File: src/rtl/i2c_pkg.sv
// Shared constants for the I2C register bank: register offsets, CONTROL/STATUS
// bit positions, sticky-flag indices and the synchronised-status bit layout.
package i2c_pkg;

    localparam int unsigned DATA_W      = 32;
    localparam int unsigned N_SYNC      = 9;
    localparam int unsigned N_STICKY    = 5;
    localparam int unsigned LIVE_W      = 15;

    localparam int unsigned OFF_CONTROL = 'h00;
    localparam int unsigned OFF_SADDR   = 'h04;
    localparam int unsigned OFF_RADDR   = 'h08;
    localparam int unsigned OFF_TXL     = 'h0C;
    localparam int unsigned OFF_TXH     = 'h10;
    localparam int unsigned OFF_RXL     = 'h14;
    localparam int unsigned OFF_RXH     = 'h18;
    localparam int unsigned OFF_STATUS  = 'h1C;
    localparam int unsigned OFF_IRQ_EN  = 'h20;

    localparam int unsigned CTRL_EN     = 20;
    localparam int unsigned CTRL_STRX   = 21;

    // Live STATUS bit positions in the I2C-domain status word
    localparam int unsigned ST_BUSY     = 0;
    localparam int unsigned ST_ERR      = 12;
    localparam int unsigned ST_TS       = 13;
    localparam int unsigned ST_RS       = 14;
    localparam int unsigned STICKY_LSB  = 16;

    // Index of each bit inside the packed 9-bit synchroniser vector
    localparam int unsigned SY_BUSY     = 0;
    localparam int unsigned SY_ERR      = 6;
    localparam int unsigned SY_TS       = 7;
    localparam int unsigned SY_RS       = 8;

    localparam int unsigned STK_TS      = 0;
    localparam int unsigned STK_RS      = 1;
    localparam int unsigned STK_ERR     = 2;
    localparam int unsigned STK_WERR    = 3;
    localparam int unsigned STK_TMO     = 4;

    localparam logic [DATA_W-1:0] REG_RST = '0;

    // Spread the 9 synchronised bits back to their STATUS[14:0] positions
    function automatic logic [LIVE_W-1:0] unpack_status(input logic [N_SYNC-1:0] v);
        return {v[8:5], 3'b000, v[4:3], 3'b000, v[2:0]};
    endfunction

endpackage

File: src/rtl/i2c_status_sync.sv
// Per-bit two-flop synchroniser for the I2C-domain status bits, with a
// single-cycle rising-edge pulse per bit (rise_c is combinational from flops).
module i2c_status_sync #(
    parameter int unsigned N = 9
) (
    input  logic         clk,
    input  logic         rst_n,
    input  logic [N-1:0] async_i,
    output logic [N-1:0] sync_o,
    output logic [N-1:0] rise_c
);

    logic [N-1:0] meta_q, meta_d;
    logic [N-1:0] sync_q, sync_d;
    logic [N-1:0] prev_q, prev_d;

    always_comb begin
        meta_d = async_i;
        sync_d = meta_q;
        prev_d = sync_q;
    end

    always_ff @(posedge clk or negedge rst_n) begin
        if (!rst_n) begin
            meta_q <= '0;
            sync_q <= '0;
            prev_q <= '0;
        end else begin
            meta_q <= meta_d;
            sync_q <= sync_d;
            prev_q <= prev_d;
        end
    end

    assign sync_o = sync_q;
    assign rise_c = sync_q & ~prev_q;

endmodule

File: src/rtl/i2c_regbank.sv
// CPU-visible register bank for the I2C mapping layer. Optional STRX watchdog
// is built when I2C_TIMEOUT_EN is defined.
module i2c_regbank
    import i2c_pkg::*;
#(
    parameter int unsigned ADDR_W      = 6,
    parameter int unsigned TIMEOUT_CYC = 65536
) (
    input  logic              clk,
    input  logic              rst_n,
    input  logic              i_sel,
    input  logic              i_we,
    input  logic [ADDR_W-1:0] i_addr,
    input  logic [31:0]       i_wdata,
    output logic [31:0]       o_rdata,
    output logic              o_ready,
    output logic              o_irq,
    output logic [31:0]       wo_i2c_control_reg,
    output logic [31:0]       wo_i2c_saddr_reg,
    output logic [31:0]       wo_i2c_raddr_reg,
    output logic [31:0]       wo_i2c_TXDATA_l_reg,
    output logic [31:0]       wo_i2c_TXDATA_h_reg,
    input  logic [31:0]       ro_i2c_RXDATA_l_reg,
    input  logic [31:0]       ro_i2c_RXDATA_h_reg,
    input  logic [31:0]       ro_i2c_status_reg
);

    localparam int unsigned TMO_W = 32;

    logic [ADDR_W-1:0]   addr_w;
    logic                acc, wr, rd, busy, any_rise, tmo_hit, werr_set;
    logic [N_SYNC-1:0]   st_async, st_sync, st_rise;
    logic [LIVE_W-1:0]   status_live;
    logic [31:0]         read_mux;
    logic [N_STICKY-1:0] sticky_set, sticky_clr, irq_mask;

    logic [31:0] control_q, control_d, saddr_q, saddr_d, raddr_q, raddr_d;
    logic [31:0] txl_q, txl_d, txh_q, txh_d, rxl_q, rxl_d, rxh_q, rxh_d;
    logic [31:0] rdata_q, rdata_d;
    logic [N_STICKY-1:0] sticky_q, sticky_d, irq_en_q, irq_en_d;
    logic ready_q, ready_d, irq_q, irq_d;

    logic unused_ok;
    assign unused_ok = ^{i_addr[1:0], ro_i2c_status_reg[31:15],
                         ro_i2c_status_reg[10:8], ro_i2c_status_reg[5:3]};

    assign st_async = {ro_i2c_status_reg[14:11], ro_i2c_status_reg[7:6],
                       ro_i2c_status_reg[2:0]};

    i2c_status_sync #(.N(N_SYNC)) u_status_sync (
        .clk     (clk),
        .rst_n   (rst_n),
        .async_i (st_async),
        .sync_o  (st_sync),
        .rise_c  (st_rise)
    );

    assign status_live = unpack_status(st_sync);
    assign busy        = st_sync[SY_BUSY];
    assign any_rise    = st_rise[SY_TS] | st_rise[SY_RS] | st_rise[SY_ERR];
    assign addr_w      = {i_addr[ADDR_W-1:2], 2'b00};
    assign acc         = i_sel & ~ready_q;
    assign wr          = acc & i_we;
    assign rd          = acc & ~i_we;

`ifdef I2C_TIMEOUT_EN
    // Watchdog: counts while STRX is pending, cleared whenever STRX drops
    logic [TMO_W-1:0] tmo_cnt_q, tmo_cnt_d;

    always_comb begin
        tmo_cnt_d = '0;
        tmo_hit   = 1'b0;
        if (control_q[CTRL_STRX]) begin
            if (tmo_cnt_q == TMO_W'(TIMEOUT_CYC - 1)) tmo_hit = 1'b1;
            else tmo_cnt_d = tmo_cnt_q + TMO_W'(1);
        end
    end

    always_ff @(posedge clk or negedge rst_n) begin
        if (!rst_n) tmo_cnt_q <= '0;
        else        tmo_cnt_q <= tmo_cnt_d;
    end

    assign irq_mask = 5'h1F;
`else
    localparam int unsigned TMO_UNUSED = TIMEOUT_CYC;
    assign tmo_hit  = 1'b0;
    assign irq_mask = 5'h0F;
`endif

    always_comb begin
        read_mux = '0;
        case (addr_w)
            ADDR_W'(OFF_CONTROL): read_mux = control_q;
            ADDR_W'(OFF_SADDR):   read_mux = saddr_q;
            ADDR_W'(OFF_RADDR):   read_mux = raddr_q;
            ADDR_W'(OFF_TXL):     read_mux = txl_q;
            ADDR_W'(OFF_TXH):     read_mux = txh_q;
            ADDR_W'(OFF_RXL):     read_mux = rxl_q;
            ADDR_W'(OFF_RXH):     read_mux = rxh_q;
            ADDR_W'(OFF_STATUS):  read_mux = {11'b0, sticky_q, 1'b0, status_live};
            ADDR_W'(OFF_IRQ_EN):  read_mux = {27'b0, irq_en_q};
            default:              read_mux = '0;
        endcase
    end

    always_comb begin
        control_d  = control_q;
        saddr_d    = saddr_q;
        raddr_d    = raddr_q;
        txl_d      = txl_q;
        txh_d      = txh_q;
        rxl_d      = rxl_q;
        rxh_d      = rxh_q;
        irq_en_d   = irq_en_q;
        sticky_clr = '0;
        werr_set   = 1'b0;
        ready_d    = acc;
        rdata_d    = rd ? read_mux : '0;

        if (any_rise || tmo_hit) control_d[CTRL_STRX] = 1'b0;
        if (st_rise[SY_RS]) begin
            rxl_d = ro_i2c_RXDATA_l_reg;
            rxh_d = ro_i2c_RXDATA_h_reg;
        end

        // CPU writes last so a CONTROL write overrides the STRX auto-clear
        if (wr) begin
            case (addr_w)
                ADDR_W'(OFF_CONTROL): control_d = i_wdata;
                ADDR_W'(OFF_SADDR):   if (busy) werr_set = 1'b1; else saddr_d = i_wdata;
                ADDR_W'(OFF_RADDR):   if (busy) werr_set = 1'b1; else raddr_d = i_wdata;
                ADDR_W'(OFF_TXL):     if (busy) werr_set = 1'b1; else txl_d = i_wdata;
                ADDR_W'(OFF_TXH):     if (busy) werr_set = 1'b1; else txh_d = i_wdata;
                ADDR_W'(OFF_STATUS):  sticky_clr = i_wdata[STICKY_LSB +: N_STICKY];
                ADDR_W'(OFF_IRQ_EN):  irq_en_d = i_wdata[N_STICKY-1:0];
                default:              ;
            endcase
        end

        sticky_set = {tmo_hit, werr_set, st_rise[SY_ERR], st_rise[SY_RS], st_rise[SY_TS]};
        sticky_d   = (sticky_q & ~sticky_clr) | sticky_set;
        irq_d      = |(sticky_d & irq_en_d & irq_mask);
    end

    always_ff @(posedge clk or negedge rst_n) begin
        if (!rst_n) begin
            control_q <= REG_RST;
            saddr_q   <= REG_RST;
            raddr_q   <= REG_RST;
            txl_q     <= REG_RST;
            txh_q     <= REG_RST;
            rxl_q     <= REG_RST;
            rxh_q     <= REG_RST;
            rdata_q   <= REG_RST;
            sticky_q  <= '0;
            irq_en_q  <= '0;
            ready_q   <= 1'b0;
            irq_q     <= 1'b0;
        end else begin
            control_q <= control_d;
            saddr_q   <= saddr_d;
            raddr_q   <= raddr_d;
            txl_q     <= txl_d;
            txh_q     <= txh_d;
            rxl_q     <= rxl_d;
            rxh_q     <= rxh_d;
            rdata_q   <= rdata_d;
            sticky_q  <= sticky_d;
            irq_en_q  <= irq_en_d;
            ready_q   <= ready_d;
            irq_q     <= irq_d;
        end
    end

    assign o_rdata             = rdata_q;
    assign o_ready             = ready_q;
    assign o_irq               = irq_q;
    assign wo_i2c_control_reg  = control_q;
    assign wo_i2c_saddr_reg    = saddr_q;
    assign wo_i2c_raddr_reg    = raddr_q;
    assign wo_i2c_TXDATA_l_reg = txl_q;
    assign wo_i2c_TXDATA_h_reg = txh_q;

endmodule
File: config.mk
export PLATFORM = asap7
export DESIGN_NAME = i2c_regbank
export DESIGN_NICKNAME = d
export VERILOG_FILES = /design/src/rtl/i2c_pkg.sv /design/src/rtl/i2c_status_sync.sv /design/src/rtl/i2c_regbank.sv
export SDC_FILE = /design/constraint.sdc
export NUM_CORES = 1
export LEC_CHECK = 0
export ABC_AREA = 0
export BUFFER_PORTS_ARGS = -buffer_cell BUFx4_ASAP7_75t_R
export CAP_MARGIN = 20
export CORE_ASPECT_RATIO = 0.7
export CORE_MARGIN = 1
export CORE_UTILIZATION = 60
export CORNER = TC
export DETAILED_ROUTE_END_ITERATION = 8
export GPL_TIMING_DRIVEN = 0
export PLACE_DENSITY_LB_ADDON = 0.05
export SLEW_MARGIN = 20
export SYNTH_ARGS = -nofsm -noshare
export SYNTH_HDL_FRONTEND = slang
export SYNTH_SLANG_ARGS = --single-unit
File: constraint.sdc
# times in ps, capacitances in fF
create_clock -name clk -period 450 [get_ports clk]
set_input_delay 90 -clock clk [delete_from_list [all_inputs] [get_ports clk]]
set_output_delay 90 -clock clk [all_outputs]
set_load 10 [all_outputs]
==> impl_results.md, run 1 <==
* Ys Warns at 1
* Fraction of layout cells with a size suffix above 1 at 30.7%
* Insertion delay to the later sink of the worst-skew pair at 86 ps
* Worst path slowest cell: DFFASRHQNx1
* GR Util All Layers at between 10% and 20%
* Number of hold violations in the final report at 0
* Largest net degree at the start of global routing at 91
* Cell leakage power at between 150 and 200 nW
* Core ar. at between 300 and 400 um^2
* Hold WS at approximately 11 ps
* Commonest cells in the synthesized netlist: DFFASRHQNx1 (289), AO21x1 (220), NOR2x1 (217), INVx1 (213), OA22x2 (93)
* CP peak stage delay at around 77 ps
* Clk pwr share at between 20% and 30%
* Gr ovfl total at 0
* Worst EP required at about 360 ps
* Vias in the first global route at roughly 14,000
* Worst Skew at between 8 and 9 ps
* DIE AREA at roughly 400 um^2
* I/O pin cnt at roughly 330
* Final period utilization at a little over two thirds
* Post-layout min period at 313 ps
* P_sw at 0.815 mW
* Crit path max-delay family: flip-flops
* RePlAce Congestion at around 0.60
* Least-Margin Pin Slew at 166 ps
* Top-count cell post-synth: DFFASRHQNx1
* Synth area leaders: DFFASRHQNx1 (56%), AO21x1 (9.9%), NOR2x1 (9.8%)
* Max rail drop VDD at between 0.005 and 0.006 V
* Critical path endpoint category: output port
* Postcts setup bufs at 0
* Layout Nets at 2,010
* Pre-Repair DR Iteration Count at 4
* Worst-path clk slew at between 15 and 20 ps
* Cells after Synth at 1,257
* Final setup viols at 0
* Crit Path Max Fanout at 4
* Data arrival, critical path at between 200 and 250 ps
* Setup TNS at 0 ps
* Largest area contributor in the netlist: DFFASRHQNx1
* DR WL/cell at between 2 and 3 um
* Max-slew headroom at 48.1%
* Post-DP HPWL at 4190 um
* Chip width at 23.5 um
* First-pass GRT wire length at ~8300 um
* Tot Pwr at 2.14 mW
* Post-synth top flop: DFFASRHQNx1
* M3 routed WL at between 2000 and 3000 um
* IO buf count at 305
* RSZ-0062 raised after global routing: false
* Power Density at 8590 nW/um^2
* Sequential Power Share at 39.7%
* TritonCTS buffer count at 16
* Slew Limit Fails at 0
* Crit path buf inv count at 2
* Antenna Nets Post-Route at 0
* Asr flop ratio synth at 100%
* Synth Cell Area at a little under 200 um^2
* Initial Util at approximately 60%
* Yosys cell types at 33
* Area growth syn-to-layout at 28.2%
* Ant. Diodes at 0
* Row cnt at 55
* WL M2 at around 1700 um
* Die Height at between 15 and 20 um
* CTS tree: done
* CP Launch Type: flip-flop
* Hold crit path type: in -> reg
* Status: finished clean
* Share of the synthesized area in the top cell type at ~56%
* Avg Inst Size Synth at approximately 0.15 um^2
* Max-cap violations at 0
* Clock Sink Count at a little under 300
* Register bit count reported by yosys at just under 300
* Internal at between 1 and 1.5 mW
* Max H-tree Level at 1
* Initial DRC Count at between 500 and 600
* Detailed-route DRC error count at 0
* Utilization after layout at between 70% and 80%
* Switching part of the total at roughly two fifths
* Max Root-Sink Buffers at 3
* CP Class: reg -> out
* Max Freq at between 3000 and 4000 MHz
* Sequential area share after synthesis at between 50% and 60%
* Critical path, cell by cell: INVx1, BUFx4
* Vias per cell at ~7.7
* CTS Root Cell: BUFx8
* Logic pwr share at 34.4%
* M4 routed wirelength at 1160 um
* Total number of vias at 15,300
* Detailed Route WL at ~5700 um
[area by class of cell]
cell class | count | area [um^2]
tie | 289 | 12.6
clock buffer | 26 | 6.40
clock inverter | 1 | 0.0729
tap | 110 | 3.21
timing repair buffer | 309 | 32.6
multi-input combinational | 676 | 67.7
buffer | 77 | 7.83
sequential | 289 | 110
inverter | 214 | 9.40
fill | 1587 | 69.8
[layer usage]
metal | global-route usage [%] | vias to the layer above
M1 | - | 5024
M2 | 39.6 | 8183
M3 | 33.0 | 1873
M4 | 7.33 | 254
M5 | 3.72 | 2
M6 | 0 | 2
M7 | 0 | -
[power by group through the flow]
stage | Combinational [mW] | Clock (mW) | Sequential [mW]
floorplan | 0.516 | 0 | 0.845
global placement | 0.722 | 0 | 0.863
detailed placement | 0.732 | 0 | 0.862
CTS | 0.734 | 0.549 | 0.848
global route | 0.756 | 0.570 | 0.855
finish | 0.736 | 0.554 | 0.851
[stage by stage]
stage / setup WS, ps / area [um^2] / instances
global placement: 69.2 / 241 / 1960
finish: 137 / 249 / 1991
floorplan: 165 / 207 / 1545
detailed placement: 107 / 243 / 1963
global route: 133 / 249 / 1991
CTS: 138 / 249 / 1990
[cells by family (layout without fill, tap and decap cells)]
logic type	count (synthesis)	in the layout	synth area share [%]
other cells	1	289	0.0225
compound gates	351	351	19.7
xor+xnor	1	1	0.0825
simple gates	324	324	15.0
buf+inv	291	627	8.86
flops	289	289	56.3
[what timing repair did]
action,in CTS,in global routing
resized for setup,0,0
hold endpoints to repair,0,2
hold buffers,0,1
[cells in the final DEF (no fill, tap or decap), drive strengths merged]
master,instances
OR2,3
NAND3,1
OA222,19
AO221,1
OA21,9
AOI21,6
AND3,21
NAND2,16
NOR2,218
OA22,93
OR4,6
AO22,1
AO21,220
AND2,32
OAI22,1
AND4,15
TIEHI,289
DFFASRHQN,289
AND5,8
OR3,4
INV,215
BUF,412
XNOR2,1
OAI21,1
[worst reg2reg max path, delay by kind of cell (launching register included)]
kind	cells	stage delay [ps]
buffers and inverters	2	68
AO/OA/AOI/OAI	1	30
AND/OR/NAND/NOR	2	90
flip-flops	1	76
[path summary, 6_finish.rpt]
path	startpoint	to	slack, ps	cells past startpoint
setup / recovery	o_ready	o_ready	137	2
hold / removal	ro_i2c_status_reg[14]	u_status_sync.meta_q[8]	11	1
setup reg to reg	o_ready	wo_i2c_TXDATA_h_reg[6]	163	5
hold reg to reg	u_status_sync.meta_q[0]	u_status_sync.sync_o[0]	42	1
max in group asynchronous	rst_n	wo_i2c_TXDATA_l_reg[7]	204	5
min in group asynchronous	rst_n	wo_i2c_raddr_reg[25]	14	2
Power figures use the tool's default switching activity.
==> run 2: changes to the inputs <==
--- a/config.mk
+++ b/config.mk
@@ -10,7 +10,7 @@
 export CAP_MARGIN = 20
 export CORE_ASPECT_RATIO = 0.7
 export CORE_MARGIN = 1
-export CORE_UTILIZATION = 60
+export CORE_UTILIZATION = 56
 export CORNER = TC
 export DETAILED_ROUTE_END_ITERATION = 8
 export GPL_TIMING_DRIVEN = 0
==> constraint.sdc (replaced) <==
# times in ps, capacitances in fF
create_clock -name clk -period 290 [get_ports clk]
set_input_delay 58 -clock clk [delete_from_list [all_inputs] [get_ports clk]]
set_output_delay 58 -clock clk [all_outputs]
set_load 10 [all_outputs]
==> impl_results.md, run 2 (same netlist as run 1, synthesis figures left out) <==
* TritonCTS buffer count at 16 (unchanged)
* Data arrival, critical path at 349 ps (was 223 ps)
* Utilization after layout at 74.7% (was 78.1%)
* Most frequent cells in the layout: BUFx4 (304), DFFASRHQNx1 (289), TIEHIx1 (289), AO21x1 (220), NOR2x1 (217) (unchanged)
* DIE AREA at 427 um^2 (was 401 um^2)
* Ant. Diodes at 0 (unchanged)
* CP Launch Type: flip-flop (unchanged)
* Initial Util at 56.8% (was 60.9%)
* Detailed Route WL at 5970 um (was 5710 um)
* Die Height at 17.6 um (was 17.1 um)
* Initial DRC Count at 475 (was 516)
* GR Util All Layers at 16.5% (was 16.9%)
* Hold crit path type: in -> reg (unchanged)
* Worst-path clk slew at 19 ps (was 18 ps)
* Crit Path Max Fanout at 10 (was 4)
* First-pass GRT wire length at 8480 um (was 8250 um)
* Number of hold violations in the final report at 0 (unchanged)
* Worst Skew at 9.93 ps (was 8.37 ps)
* Hold-fix buffers, CTS at 71 (was 0)
* I/O pin cnt at 332 (unchanged)
* Setup ws final at 5.20 ps (was 137 ps)
* RSZ-0062 raised after global routing: false (unchanged)
* Chip width at 24.3 um (was 23.5 um)
* Max-slew headroom at 37.7% (was 48.1%)
* Fraction of layout cells with a size suffix above 1 at 33.8% (was 30.7%)
* CTS Root Cell: BUFx8 (unchanged)
* Post-DP HPWL at 4270 um (was 4190 um)
* RePlAce Congestion at 0.598 (about the same)
* Least-Margin Pin Slew at 199 ps (was 166 ps)
* CP Class: reg -> reg (was reg -> out)
* Final std cells w/o fill at 2,085 (was 1,991)
* Max H-tree Level at 1 (unchanged)
* Max Freq at approximately 3500 MHz
* Area growth syn-to-layout at 31.5% (was 28.2%)
* Max-cap violations at 0 (unchanged)
* Fillers at 1,747 (was 1,587)
* Setup TNS at 0 ps (unchanged)
* Post-CTS sizing at 0 (unchanged)
* Final period utilization at between 90 and 100%
* Pre-Repair DR Iteration Count at 4 (unchanged)
* Vias in the first global route at 13,900 (was 13,800)
* Insertion delay to the later sink of the worst-skew pair at 88 ps (was 86 ps)
* Worst slack, placed at -21.5 ps (was 107 ps)
* Final setup viols at 0 (unchanged)
* Cell total after placement at 1,967 (was 1,963)
* Most common cell after layout, fill and taps aside: BUFx4 (unchanged)
* Layout Nets at 2,100 (was 2,010)
* Postcts setup bufs at 0 (unchanged)
* Antenna Nets Post-Route at 0 (unchanged)
* Core ar. at 342 um^2 (was 319 um^2)
* Status: finished clean (unchanged)
* Post-layout min period at between 200 and 300 ps
* Cell leakage power at 203 nW (was 197 nW)
* Vias per cell at 7.50 (was 7.70)
* Tot Pwr at 3.32 mW (was 2.14 mW)
* Slew Limit Fails at 0 (unchanged)
* CTS tree: done (unchanged)
* Detailed-route DRC error count at 0 (unchanged)
* Max rail drop VDD at 0.00520 V (was 0.00556 V)
* Gr ovfl total at 0 (unchanged)
* Power Density at 13,000 nW/um^2 (was 8590 nW/um^2)
* IO buf count at 305 (unchanged)
* Worst EP required at 354 ps (was 360 ps)
* Critical path endpoint category: flip-flop (was output port)
* Row cnt at 57 (was 55)
* Clock Sink Count at 289 (unchanged)
* Largest net degree at the start of global routing at 99 (was 91)
* Total number of vias at 15,600 (was 15,300)
* Max Root-Sink Buffers at 3 (unchanged)
* DR WL/cell at 2.86 um (was 2.87 um)
## run 2: changes by cell type in the layout (fill, tap and decap cells not counted)
cell and delta:
INVx3 +1, BUFx10 -3, BUFx2 +89, INVx4 +2, BUFx8 +1
## run 2: power breakdown
part | switching (mW) | internal [mW] | total, mW
clock | 0.412 | 0.429 | 0.841
sequential | 0.146 | 1.17 | 1.32
combinational | 0.723 | 0.440 | 1.16
## run 2: final cells by class
cell class              instances  area, um^2  area share [%]
flip-flops and latches        289         110            42.8
clock buffers                  23        5.89            2.30
repair buffers                399        39.2            15.3
multi-input cells             676        67.7            26.5
inverters                     214        9.40            3.68
tie cells                     289        12.6            4.94
plain buffers                  77        7.83            3.06
well taps                     114        3.32            1.30
clock inverters                 4       0.321           0.125
## run 2: final timing paths
check / from / to / slack [ps] / cells past startpoint
setup / recovery: o_ready / wo_i2c_raddr_reg[27] / 5 / 5
hold / removal: i_wdata[29] / wo_i2c_TXDATA_h_reg[29] / 0.6 / 2
setup reg to reg: o_ready / wo_i2c_raddr_reg[27] / 5 / 5
hold reg to reg: u_status_sync.meta_q[6] / u_status_sync.sync_o[6] / 42 / 1
max in group asynchronous: rst_n / o_rdata[7] / 206 / 3
min in group asynchronous: rst_n / wo_i2c_saddr_reg[29] / 4 / 3
## run 2: through the flow
step / instance area (um^2) / hold slack [ps]
after global routing: 256 / 0.00712
after global placement: 242 / 47.1
after detailed placement: 243 / 47.5
after CTS: 254 / 0.0116
after floorplan: 207 / 36.8
final: 256 / 0.581
## run 2: critical path, stage by stage (launching register included)
cell	delay [ps]
DFFASRHQNx1	75
AND3x4	41
AND5x1	45
BUFx6f	29
BUFx3	38
AO21x1	26
## run 2: routing by layer
metal	global-route usage [%]	vias up	part of all wire, %	wire [um]
M7	0	-	0	0
M6	0	0	0.050	3
M5	3.49	2	3.7	221
M4	6.42	227	19	1140
M3	31.4	1807	46	2730
M2	40.8	8392	31	1870
M1	-	5204	-	-
